$ cat src/rtl/reg_arbiter.sv
// reg_arbiter: two-requester arbiter that sequences one register-file operation at a time
// (IDLE -> ISSUE -> CAPT). Defining REG_ARBITER_STATS_EN adds per-port grant counters.
module reg_arbiter #(
  parameter int STARVE_MAX = 3
) (
  input  logic       clock,
  input  logic       reset,
  input  logic       req0,
  input  logic       req1,
  input  logic [2:0] op0,
  input  logic [2:0] op1,
  input  logic [7:0] wd0,
  input  logic [7:0] wd1,
  output logic       gnt0,
  output logic       gnt1,
  output logic       done0,
  output logic       done1,
  output logic [7:0] rdata,
  output logic       rf_ena,
  output logic [2:0] rf_opcode,
  output logic [7:0] rf_data_in,
  input  logic [7:0] rf_data_out
`ifdef REG_ARBITER_STATS_EN
  ,
  output logic [7:0] grant_cnt0,
  output logic [7:0] grant_cnt1
`endif
);

  typedef enum logic [1:0] {IDLE, ISSUE, CAPT} state_t;

  localparam int CW = (STARVE_MAX < 1) ? 1 : $clog2(STARVE_MAX + 1);
  localparam logic [CW-1:0] STARVE_LIM = CW'(STARVE_MAX);

  state_t        state;
  state_t        state_next;
  logic [CW-1:0] starve_cnt;
  logic          owner;
  logic [2:0]    op_q;
  logic [7:0]    wd_q;
  logic          any_req;
  logic          pick1;

  assign any_req = req0 | req1;
  // Port 1 wins when it is alone or when port 0 has used up its consecutive-grant allowance.
  assign pick1   = req1 & (~req0 | (starve_cnt == STARVE_LIM));

  assign rf_opcode  = op_q;
  assign rf_data_in = wd_q;

  // NOTE: sequential state uses non-blocking assignments so every flop samples pre-edge values.
  always_ff @(posedge clock) begin
    if (reset) state <= IDLE;
    else       state <= state_next;
  end

  // NOTE: the default assignment first keeps this block purely combinational (no latch).
  always_comb begin
    state_next = state;
    unique case (state)
      IDLE:    if (any_req) state_next = ISSUE;
      ISSUE:   state_next = CAPT;
      CAPT:    state_next = IDLE;
      default: state_next = IDLE;
    endcase
  end

  always_comb begin
    rf_ena = (state == ISSUE);
    gnt0   = (state != IDLE) && !owner;
    gnt1   = (state != IDLE) && owner;
  end

  always_ff @(posedge clock) begin
    if (reset) begin
      owner      <= 1'b0;
      op_q       <= 3'b000;
      wd_q       <= 8'h00;
      starve_cnt <= '0;
      rdata      <= 8'h00;
      done0      <= 1'b0;
      done1      <= 1'b0;
    end else begin
      done0 <= 1'b0;
      done1 <= 1'b0;
      if (state == IDLE && any_req) begin
        owner <= pick1;
        op_q  <= pick1 ? op1 : op0;
        wd_q  <= pick1 ? wd1 : wd0;
        if (pick1 || !req1)              starve_cnt <= '0;
        else if (starve_cnt != STARVE_LIM) starve_cnt <= starve_cnt + 1'b1;
      end
      if (state == CAPT) begin
        done0 <= !owner;
        done1 <= owner;
        // Only the two read opcodes update the captured result.
        if (op_q == 3'b100 || op_q == 3'b101) rdata <= rf_data_out;
      end
    end
  end

`ifdef REG_ARBITER_STATS_EN
  always_ff @(posedge clock) begin
    if (reset) begin
      grant_cnt0 <= 8'h00;
      grant_cnt1 <= 8'h00;
    end else if (state == CAPT) begin
      if (owner) grant_cnt1 <= grant_cnt1 + 8'd1;
      else       grant_cnt0 <= grant_cnt0 + 8'd1;
    end
  end
`endif

endmodule

$ cat config.mk
export PLATFORM = asap7
export DESIGN_NAME = reg_arbiter
export DESIGN_NICKNAME = d
export VERILOG_FILES = /design/src/rtl/reg_arbiter.sv
export SDC_FILE = /design/constraint.sdc
export NUM_CORES = 1
export LEC_CHECK = 0
export BUFFER_PORTS_ARGS = -buffer_cell BUFx2_ASAP7_75t_R
export CORE_MARGIN = 1
export CORE_UTILIZATION = 35
export CORNER = TC
export CTS_CLUSTER_DIAMETER = 8
export DETAILED_ROUTE_END_ITERATION = 12
export PLACE_DENSITY_LB_ADDON = 0.15
export SLEW_MARGIN = 20
export SYNTH_ARGS = -nofsm -noshare
export SYNTH_HDL_FRONTEND = slang
export SYNTH_SLANG_ARGS = --single-unit
$ cat constraint.sdc
# times in ps, capacitances in fF
create_clock -name clock -period 190 [get_ports clock]
set_input_delay 9.5 -clock clock [delete_from_list [all_inputs] [get_ports clock]]
set_output_delay 9.5 -clock clock [all_outputs]
set_load 5 [all_outputs]
==> impl_metrics.csv, run 1 <==
group,metric,value,unit
run_status,outcome,"finished, violations left",
run_status,violations,"negative setup slack",
timing,finalWorstSetupSlack,-14.6,ps
placed_design,place_hpwl,347,um
layout,area.growth.synth_to_final,48.3,%
clock_tree,tritoncts,"done",
clock_tree,clockBufferDepth,2,
synthesis,yosys.area.top_type_share,0.386,
critical_path,reg2reg_depth,4,
critical_path,worst-endpoint-required,181,ps
routing,drt_iter0_drc,22,
placed_design,placedInstanceArea,25.6,um2
global_routing,grt_remaining_overflow,0,
synthesis,seq_area_frac_synth,0.386,
global_routing,global_route.usage.total,0.0647,
pwr,post-layout-total-power,0.402,mW
synthesis,syn-mean-instance-area,0.124,um2
clock_tree,tritoncts.num_buffers,3,
routing,drt-pass1-iter-count,3,
placed_design,numPortBuffers,57,
critical_path,worst-path-max-fanout,4,
placed_design,globalplace.congestion,0.503,
pwr,cell_internal_pwr,0.273,mW
clock_tree,htree_num_levels,1,
min_path,holdCritPathClass,"input pin to flip-flop",
flow_run,cap_viol_max_count,0,
critical_path,path_class,"flip-flop to primary output",
layout,final_common_cell,"BUFx2",
timing,grt_setup_unrepaired,"true",
min_path,hold-path-cell-count,5,
die,die-width,9.49,um
timing,report.final.hold_viol_count,0,
critical_path,timing.critical_path.to_type,"primary output",
timing,worst-slew-pin-transition,80.8,ps
synthesis,synthesis.area,19.6,um2
clock_tree,clkSlewWorstSetupHoldPaths,47,ps
routing,total_via_count_in_the_routed_design,1754,
layout,post-route-cell-area,29.1,um2
timing,layout_min_cycle_time,205,ps
global_routing,grt_first_pass_wirelength,742,um
synthesis,synth.lib_cells_used.distinct,19,
pwr,clock_power_share,0.191,
pwr,powerDensity,13800,nW/um2
pwr,ir_drop,0.00319,V
layout,layout.cells.most_common_list,"BUFx2 (80), INVx1 (34), DFFHQNx1 (26)",
synthesis,netlist_instances,158,
synthesis,synth_seq_cells,26,
pwr,sequentialPowerShare,0.458,
synthesis,leading_cell_types_by_total_area_after_synthesis,"DFFHQNx1 (39%), AOI221x1 (11%), INVx1 (8.2%)",
layout,antennaDiodeCount,0,
pwr,p_comb_frac,0.350,
pwr,netSwitchingPower,0.129,mW
critical_path,crit_path_start_kind,"flip-flop",
clock_tree,cts.root.buffer_cell,"BUFx2",
timing,slew_viol_final,0,
die,top_level_ports,58,
layout,fraction_of_final_layout_cells_sized_beyond_drive_strength_1,0.558,
timing,post-route-period-util,1.08,
die,floorplan.initialDensity,0.361,
global_routing,number_of_global_route_vias_before_repair,1806,
die,placementRows,27,
routing,detailed_route_drc_error_count,0,
routing,vias_per_cell,5.75,
synthesis,yosysWarnings,1,
timing,timing.max_slew.rel_slack,0.747,
clock_tree,worstSkewPairLatency,52,ps
die,fp.dieH,9.49,um
synthesis,synth.net_count,192,
clock_tree,tritoncts_num_sinks,26,
layout,fill_cells,300,
global_routing,grt_max_degree,18,
die,die-area,90.0,um2
synthesis,synth_top_cell_by_area,"DFFHQNx1",
timing,finalSetupViolCount,24,
layout,nets,286,
timing,achievable-frequency,4890,MHz
layout,layout.core_utilization,0.536,
timing,fin_skew,4.93,ps
routing,final_routed_wire_length_divided_by_cell_count,1.51,um
die,design.core.area,54.3,um2
routing,drt.antenna.violating_nets,0,
pwr,power_switching_share,0.321,
pwr,power.static_leakage,25.5,nW
routing,wirelength,461,um
critical_path,crit_arrival,195,ps
## power by group through the flow
stage,clock [mW],combinational (mW),sequential [mW]
after floorplan,0,0.0821,0.190
after global placement,0,0.116,0.192
after detailed placement,0,0.117,0.192
after CTS,0.0776,0.138,0.184
after global routing,0.0820,0.146,0.185
final,0.0770,0.141,0.184
## Yosys cell counts (all sizes together)
master   n
INV     38
DFFHQN  26
OA21    15
AO21    12
BUF     12
AOI221  11
NAND2   11
OA211   10
OR5      8
AND2     4
AND4     3
NOR2     3
AND3     2
OAI21    2
OR4      1
## worst max-delay path: stages, from the launching register on
cell	delay (ps)
DFFHQNx1	76
AND2x4	30
NOR2x1	10
BUFx3	27
## logic make-up after synthesis
kind of cell / after synthesis / share of synthesized area
buffers and inverters: 50 / 0.138
AO/OA/AOI/OAI: 50 / 0.317
AND/OR/NAND/NOR: 32 / 0.158
flip-flops: 26 / 0.386
## path summary, 6_finish.rpt
kind | start | endpoint | slack (ps)
hold reg to reg | rf_data_in[0]$_SDFFE_PP0P_ | rf_data_in[0]$_SDFFE_PP0P_ | 61
setup reg to reg | state[1]$_SDFFE_PP0P_ | rf_data_in[2]$_SDFFE_PP0P_ | -14
hold / removal | wd0[0] | rf_data_in[0]$_SDFFE_PP0P_ | 4
setup / recovery | state[1]$_SDFFE_PP0P_ | gnt1 | -15
## layout make-up
| type | instances | area, um2 | share of cell area |
|---|---|---|---|
| clock buffers | 4 | 0.335 | 0.0115 |
| inverters | 38 | 1.75 | 0.0601 |
| multi-input cells | 82 | 9.51 | 0.327 |
| flip-flops and latches | 26 | 7.58 | 0.261 |
| well taps | 54 | 1.57 | 0.0541 |
| repair buffers | 101 | 8.35 | 0.287 |
## flip-flops by register name (all words and copies together) (netlist names)
register / cells
rf_opcode: 3
done1: 1
starve_cnt: 2
rf_data_in: 8
rdata: 8
owner: 1
done0: 1
state: 2
## metrics by stage
| step | hold WS, ps | setup TNS (ps) | setup WS (ps) | instances |
|---|---|---|---|---|
| 3_3_place_gp | 50.4 | 0 | 3.67 | 269 |
| 4_1_cts | 3.75 | -157 | -14.5 | 303 |
| 6_report | 3.58 | -245 | -14.6 | 305 |
| 5_1_grt | 1.25 | -338 | -21.8 | 305 |
| 2_1_floorplan | 7.61 | 0 | 0.169 | 158 |
| 3_5_place_dp | 51.5 | 0 | 1.08 | 269 |
## per-layer routing
layer / global-route usage / wire (um) / vias to the layer above
M6: 0 / 0 / 0
M5: 0.0389 / 40 / 2
M4: 0.0207 / 31 / 50
M3: 0.128 / 216 / 90
M1: - / - / 725
M7: 0 / 0 / -
M2: 0.129 / 173 / 887
## timing repair
| action | 4_1_cts | 5_1_grt |
|---|---|---|
| setup buffers | 7 | 2 |
| hold buffers | 24 | 0 |
| cloned | 0 | 0 |
| setup endpoints to repair | 14 | 26 |
| pin swaps | 2 | 3 |
| gates resized for setup | 18 | 4 |
| hold endpoints to repair | 12 | 0 |
Note: power is estimated with default switching activity, not from simulation.
==> run 2: changes to the inputs <==
--- a/config.mk
+++ b/config.mk
@@ -6,13 +6,12 @@
 export NUM_CORES = 1
 export LEC_CHECK = 0
 export BUFFER_PORTS_ARGS = -buffer_cell BUFx2_ASAP7_75t_R
-export CORE_MARGIN = 1
+export CORE_MARGIN = 1.2
 export CORE_UTILIZATION = 35
 export CORNER = TC
-export CTS_CLUSTER_DIAMETER = 8
 export DETAILED_ROUTE_END_ITERATION = 12
 export PLACE_DENSITY_LB_ADDON = 0.15
-export SLEW_MARGIN = 20
+export SLEW_MARGIN = 25
 export SYNTH_ARGS = -nofsm -noshare
 export SYNTH_HDL_FRONTEND = slang
 export SYNTH_SLANG_ARGS = --single-unit
==> impl_metrics.csv, run 2 (synthesized netlist as in run 1, its figures left out) <==
group,metric,value,unit
run_status,outcome,"finished, violations left",
run_status,violations,"negative setup slack",
timing,report.final.hold_viol_count,0,
layout,layout.cells.most_common_list,"BUFx2 (81), INVx1 (35), DFFHQNx1 (26)",
timing,slew_viol_final,0,
global_routing,grt.m2_usage,0.124,
global_routing,grt_remaining_overflow,0,
timing,finalSetupViolCount,23,
global_routing,gr-usage-m3,0.121,
layout,final_common_cell,"BUFx2",
placed_design,globalplace.congestion,0.505,
clock_tree,worstSkewPairLatency,51,ps
placed_design,place_hpwl,351,um
routing,detailroute.wirelength.m4,42,um
routing,drt-pass1-iter-count,2,
global_routing,number_of_global_route_vias_before_repair,1818,
critical_path,worst-endpoint-required,226,ps
pwr,powerDensity,13800,nW/um2
die,die-width,9.89,um
critical_path,reg2reg_depth,4,
die,fp.dieH,9.89,um
critical_path,worst-path-max-fanout,5,
routing,m3WireLength,226,um
timing,grt_setup_unrepaired,"true",
critical_path,timing.critical_path.to_type,"flip-flop",
flow_run,cap_viol_max_count,0,
global_routing,busiest_layer,"M2",
timing,timing.hold.ws,4.09,ps
timing,finalWorstSetupSlack,-13.7,ps
timing,setup_total_negative_slack,-208,ps
pwr,ir_drop,0.00428,V
clock_tree,clkSlewWorstSetupHoldPaths,46,ps
layout,antennaDiodeCount,0,
critical_path,timing.critical_path.slowest_cell_delay,73,ps
pwr,clock_power_share,0.190,
layout,area.growth.synth_to_final,49.5,%
global_routing,grt_max_degree,19,
die,placementRows,27,
clock_tree,tritoncts_num_sinks,26,
timing,post-route-period-util,1.07,
routing,vias_per_cell,5.67,
critical_path,crit_path_start_kind,"flip-flop",
die,top_level_ports,58,
critical_path,r2r_start,"state[1]$_SDFFE_PP0P_",
min_path,hold-path-cell-count,5,
critical_path,crit_chain,"OA211x2 -> BUFx6f -> OA21x2 -> AOI221x1",
layout,fill_cells,300,
timing,worst-slew-pin-transition,82.4,ps
global_routing,grt.m4_usage,0.0271,
clock_tree,tritoncts.num_buffers,3,
clock_tree,htree_num_levels,1,
pwr,sequentialPowerShare,0.455,
placed_design,dp_slack,1.90,ps
critical_path,path_class,"flip-flop to flip-flop",
clock_tree,cts.root.buffer_cell,"BUFx2",
routing,drt.antenna.violating_nets,0,
layout,nets,289,
min_path,holdCritPathClass,"input pin to flip-flop",
routing,m2Wirelength,191,um
routing,final_routed_wire_length_divided_by_cell_count,1.58,um
routing,drt_iter0_drc,16,
critical_path,cpMaxStageDelayCell,"DFFHQNx1",
clock_tree,tritoncts,"done",
timing,timing.max_slew.rel_slack,0.743,
pwr,netSwitchingPower,0.130,mW
pwr,power_switching_share,0.321,
die,design.core.area,53.9,um2
placed_design,numPortBuffers,57,
layout,fraction_of_final_layout_cells_sized_beyond_drive_strength_1,0.559,
critical_path,critPathLaunch,"state[1]$_SDFFE_PP0P_",
routing,wirelength,486,um
min_path,launch_point_of_the_worst_hold_path,"wd0[5]",
routing,detailed_route_drc_error_count,0,
layout,layout.core_utilization,0.544,
pwr,p_comb_frac,0.354,
pwr,power.static_leakage,25.9,nW
global_routing,global_route.usage.total,0.0604,
pwr,cell_internal_pwr,0.274,mW
clock_tree,clockBufferDepth,2,
pwr,post-layout-total-power,0.404,mW
die,die-area,97.8,um2
timing,layout_min_cycle_time,204,ps
critical_path,crit_arrival,240,ps
routing,total_via_count_in_the_routed_design,1747,
die,floorplan.initialDensity,0.364,
timing,fin_skew,4.24,ps
timing,achievable-frequency,4910,MHz
global_routing,grt_first_pass_wirelength,792,um
## run 2: power by group through the flow
stage,Clock [mW],Sequential (mW),Combinational (mW)
finish,0.0768,0.184,0.143
global route,0.0805,0.185,0.150
CTS,0.0764,0.184,0.137
detailed placement,0,0.191,0.117
global placement,0,0.191,0.116
floorplan,0,0.190,0.0821
## run 2: worst max-delay path, delay by kind of cell (launching register included)
| family | cells | cell delay, ps |
|---|---|---|
| buffers and inverters | 1 | 24 |
| DFF | 1 | 73 |
| AOI/OAI and AO/OA | 3 | 90 |
## run 2: layout make-up
type / count / area, um2 / area share
multi-input combinational: 82 / 9.51 / 0.324
timing repair buffer: 104 / 8.60 / 0.293
sequential: 26 / 7.58 / 0.258
inverter: 38 / 1.74 / 0.0591
tap: 54 / 1.57 / 0.0537
clock buffer: 4 / 0.335 / 0.0114
## run 2: metrics by stage
stage          std cells  cell area (um2)
2_1_floorplan        158             19.7
3_3_place_gp         270             25.5
3_5_place_dp         270             25.5
6_report             308             29.3
5_1_grt              308             29.3
4_1_cts              303             28.7
## run 2: layer usage
| layer | vias up | share of wire |
|---|---|---|
| M1 | 731 | - |
| M2 | 897 | 0.39 |
| M3 | 95 | 0.47 |
| M4 | 24 | 0.086 |
| M5 | 0 | 0.051 |
| M6 | 0 | 0 |
| M7 | - | 0 |
## run 2: final timing paths
path / to / slack [ps]
max: rf_opcode[0]$_SDFFE_PP0P_ / -14
min: rf_data_in[5]$_SDFFE_PP0P_ / 4
max reg2reg: rf_opcode[0]$_SDFFE_PP0P_ / -14
min reg2reg: rf_data_in[5]$_SDFFE_PP0P_ / 61
## run 2: repair_timing
item,in CTS,in global routing
endpoints found under the setup margin,17,25
hold buffers,24,0
pin swaps,2,4
gates cloned,0,2
endpoints found under the hold margin,12,0
setup buffers,6,3
resized for setup,16,6
==> run 3: changes to the inputs <==
--- a/config.mk
+++ b/config.mk
@@ -10,7 +10,7 @@
 export CORE_UTILIZATION = 35
 export CORNER = TC
 export DETAILED_ROUTE_END_ITERATION = 12
-export PLACE_DENSITY_LB_ADDON = 0.15
+export PLACE_DENSITY_LB_ADDON = 0.08
 export SLEW_MARGIN = 25
 export SYNTH_ARGS = -nofsm -noshare
 export SYNTH_HDL_FRONTEND = slang
==> constraint.sdc (replaced) <==
# times in ps, capacitances in fF
create_clock -name clock -period 210 [get_ports clock]
set_input_delay 10.5 -clock clock [delete_from_list [all_inputs] [get_ports clock]]
set_output_delay 10.5 -clock clock [all_outputs]
set_load 5 [all_outputs]
==> impl_metrics.csv, run 3 (synthesized netlist as in run 1, its figures left out) <==
group,metric,value,unit
clock_tree,worstSkewPairLatency,50,ps
clock_tree,clockBufferDepth,2,
layout,final_common_cell,"BUFx2",
critical_path,r2r_start,"state[0]$_SDFFE_PP0P_",
critical_path,reg2reg_depth,5,
routing,total_via_count_in_the_routed_design,1687,
min_path,hold_path_end,"rf_data_in[0]$_SDFFE_PP0P_",
critical_path,timing.critical_path.to_type,"primary output",
placed_design,dp_slack,11.9,ps
layout,area.growth.synth_to_final,40.0,%
timing,worst-slew-pin-transition,79.7,ps
global_routing,global_route.usage.total,0.0588,
die,design.core.area,53.9,um2
clock_tree,htree_num_levels,1,
clock_tree,clkSlewWorstSetupHoldPaths,42,ps
pwr,powerDensity,12300,nW/um2
die,fp.dieH,9.89,um
timing,layout_min_cycle_time,202,ps
timing,achievable-frequency,4940,MHz
timing,timing.max_slew.rel_slack,0.751,
placed_design,globalplace.congestion,0.526,
critical_path,worst-path-max-fanout,4,
die,floorplan.initialDensity,0.364,
critical_path,path_class,"flip-flop to primary output",
run_status,outcome,"complete, no violations",
clock_tree,cts.root.buffer_cell,"BUFx2",
timing,report.final.hold_viol_count,0,
routing,drt-pass1-iter-count,2,
critical_path,r2r-end,"rdata[6]$_SDFFE_PP0P_",
routing,drt_iter0_drc,11,
min_path,launch_point_of_the_worst_hold_path,"wd1[0]",
routing,wirelength,450,um
routing,detailroute.wirelength.m4,38,um
layout,fraction_of_final_layout_cells_sized_beyond_drive_strength_1,0.529,
placed_design,place_hpwl,341,um
routing,m2Wirelength,188,um
timing,setup_total_negative_slack,0,ps
min_path,holdCritPathClass,"input pin to flip-flop",
timing,finalWorstSetupSlack,7.61,ps
global_routing,grt_first_pass_wirelength,757,um
die,placementRows,27,
layout,finalNonFillerCells,294,
layout,layout.cells.most_common_list,"BUFx2 (81), INVx1 (35), DFFHQNx1 (26)",
critical_path,crit_path_start_kind,"flip-flop",
timing,fin_skew,4.00,ps
layout,antennaDiodeCount,0,
die,top_level_ports,58,
routing,m3WireLength,193,um
die,die-area,97.8,um2
global_routing,grt_max_degree,17,
timing,timing.hold.ws,2.41,ps
clock_tree,tritoncts,"done",
global_routing,grt_remaining_overflow,0,
flow_run,cap_viol_max_count,0,
placed_design,numPortBuffers,57,
layout,nets,276,
critical_path,setup.reg_to_reg.worst_slack,8,ps
global_routing,number_of_global_route_vias_before_repair,1755,
timing,post-route-period-util,0.964,
pwr,power.static_leakage,22.7,nW
routing,drt.antenna.violating_nets,0,
routing,detailed_route_drc_error_count,0,
min_path,hold-path-cell-count,4,
critical_path,worst-endpoint-required,200,ps
timing,grt_setup_unrepaired,"true",
pwr,ir_drop,0.00290,V
timing,slew_viol_final,0,
clock_tree,tritoncts_num_sinks,26,
layout,fill_cells,319,
routing,vias_per_cell,5.74,
routing,final_routed_wire_length_divided_by_cell_count,1.53,um
timing,finalSetupViolCount,0,
critical_path,crit_arrival,192,ps
placed_design,numPlacedInstances,265,
die,die-width,9.89,um
clock_tree,tritoncts.num_buffers,3,
## run 3: changes by cell type in the layout (fill, tap and decap cells not counted), sizes merged
cell / before / now
BUF: 108 / 94
## run 3: metal layers
layer,share of wire,global-route usage
M7,0,0
M6,0,0
M5,0.067,0.0273
M4,0.084,0.0230
M3,0.43,0.109
M2,0.42,0.129
## run 3: worst max-delay path: stages (launching register included)
cell and delay (ps):
DFFHQNx1 67, BUFx6f 24, INVx4 7, OA21x2 24, BUFx6f 20
## run 3: per-stage QoR
| stage | utilization | total power, mW | instance area (um2) |
|---|---|---|---|
| 2_1_floorplan | - | 0.246 | 19.6 |
| 3_3_place_gp | 0.466 | 0.274 | 25.1 |
| 3_5_place_dp | 0.466 | 0.275 | 25.1 |
| 4_1_cts | 0.508 | 0.339 | 27.4 |
| 5_1_grt | 0.509 | 0.349 | 27.5 |
| 6_report | 0.509 | 0.337 | 27.5 |
## run 3: power by group
group          leakage [nW]  internal [mW]  switching [mW]  total [mW]
combinational          16.7         0.0525          0.0599       0.112
sequential             5.81          0.159         0.00728       0.166
clock                 0.205         0.0151          0.0429      0.0580
total                  22.7          0.227           0.110       0.337
## run 3: worst max-delay path by stage
| stage | start | end | slack (ps) | cells after the start |
|---|---|---|---|---|
| 2_1_floorplan | rf_opcode[2]$_SDFFE_PP0P_ | rdata[0]$_SDFFE_PP0P_ | 7 | 4 |
| 3_3_place_gp | state[1]$_SDFFE_PP0P_ | rdata[4]$_SDFFE_PP0P_ | 15 | 4 |
| 3_5_place_dp | state[1]$_SDFFE_PP0P_ | rdata[6]$_SDFFE_PP0P_ | 12 | 4 |
| 4_1_cts | rf_opcode[1]$_SDFFE_PP0P_ | rf_opcode[1] | 3 | 2 |
| 5_1_grt | state[1]$_SDFFE_PP0P_ | gnt0 | -1 | 4 |
| 6_report | state[1]$_SDFFE_PP0P_ | gnt0 | 8 | 4 |
## run 3: what timing repair did
action | in CTS | in global routing
hold buffers | 23 | 0
setup buffers | 3 | 0
pin swaps | 0 | 1
gates resized for setup | 6 | 4
setup endpoints to repair | 2 | 2
endpoints found under the hold margin | 12 | 0
## run 3: final cells by class
| class | count | area, um2 | share of cell area |
|---|---|---|---|
| multi-input cells | 82 | 9.33 | 0.340 |
| flip-flops and latches | 26 | 7.58 | 0.276 |
| repair buffers | 91 | 7.00 | 0.255 |
| inverters | 38 | 1.76 | 0.0642 |
| well taps | 54 | 1.57 | 0.0573 |
| clock buffers | 3 | 0.219 | 0.00796 |
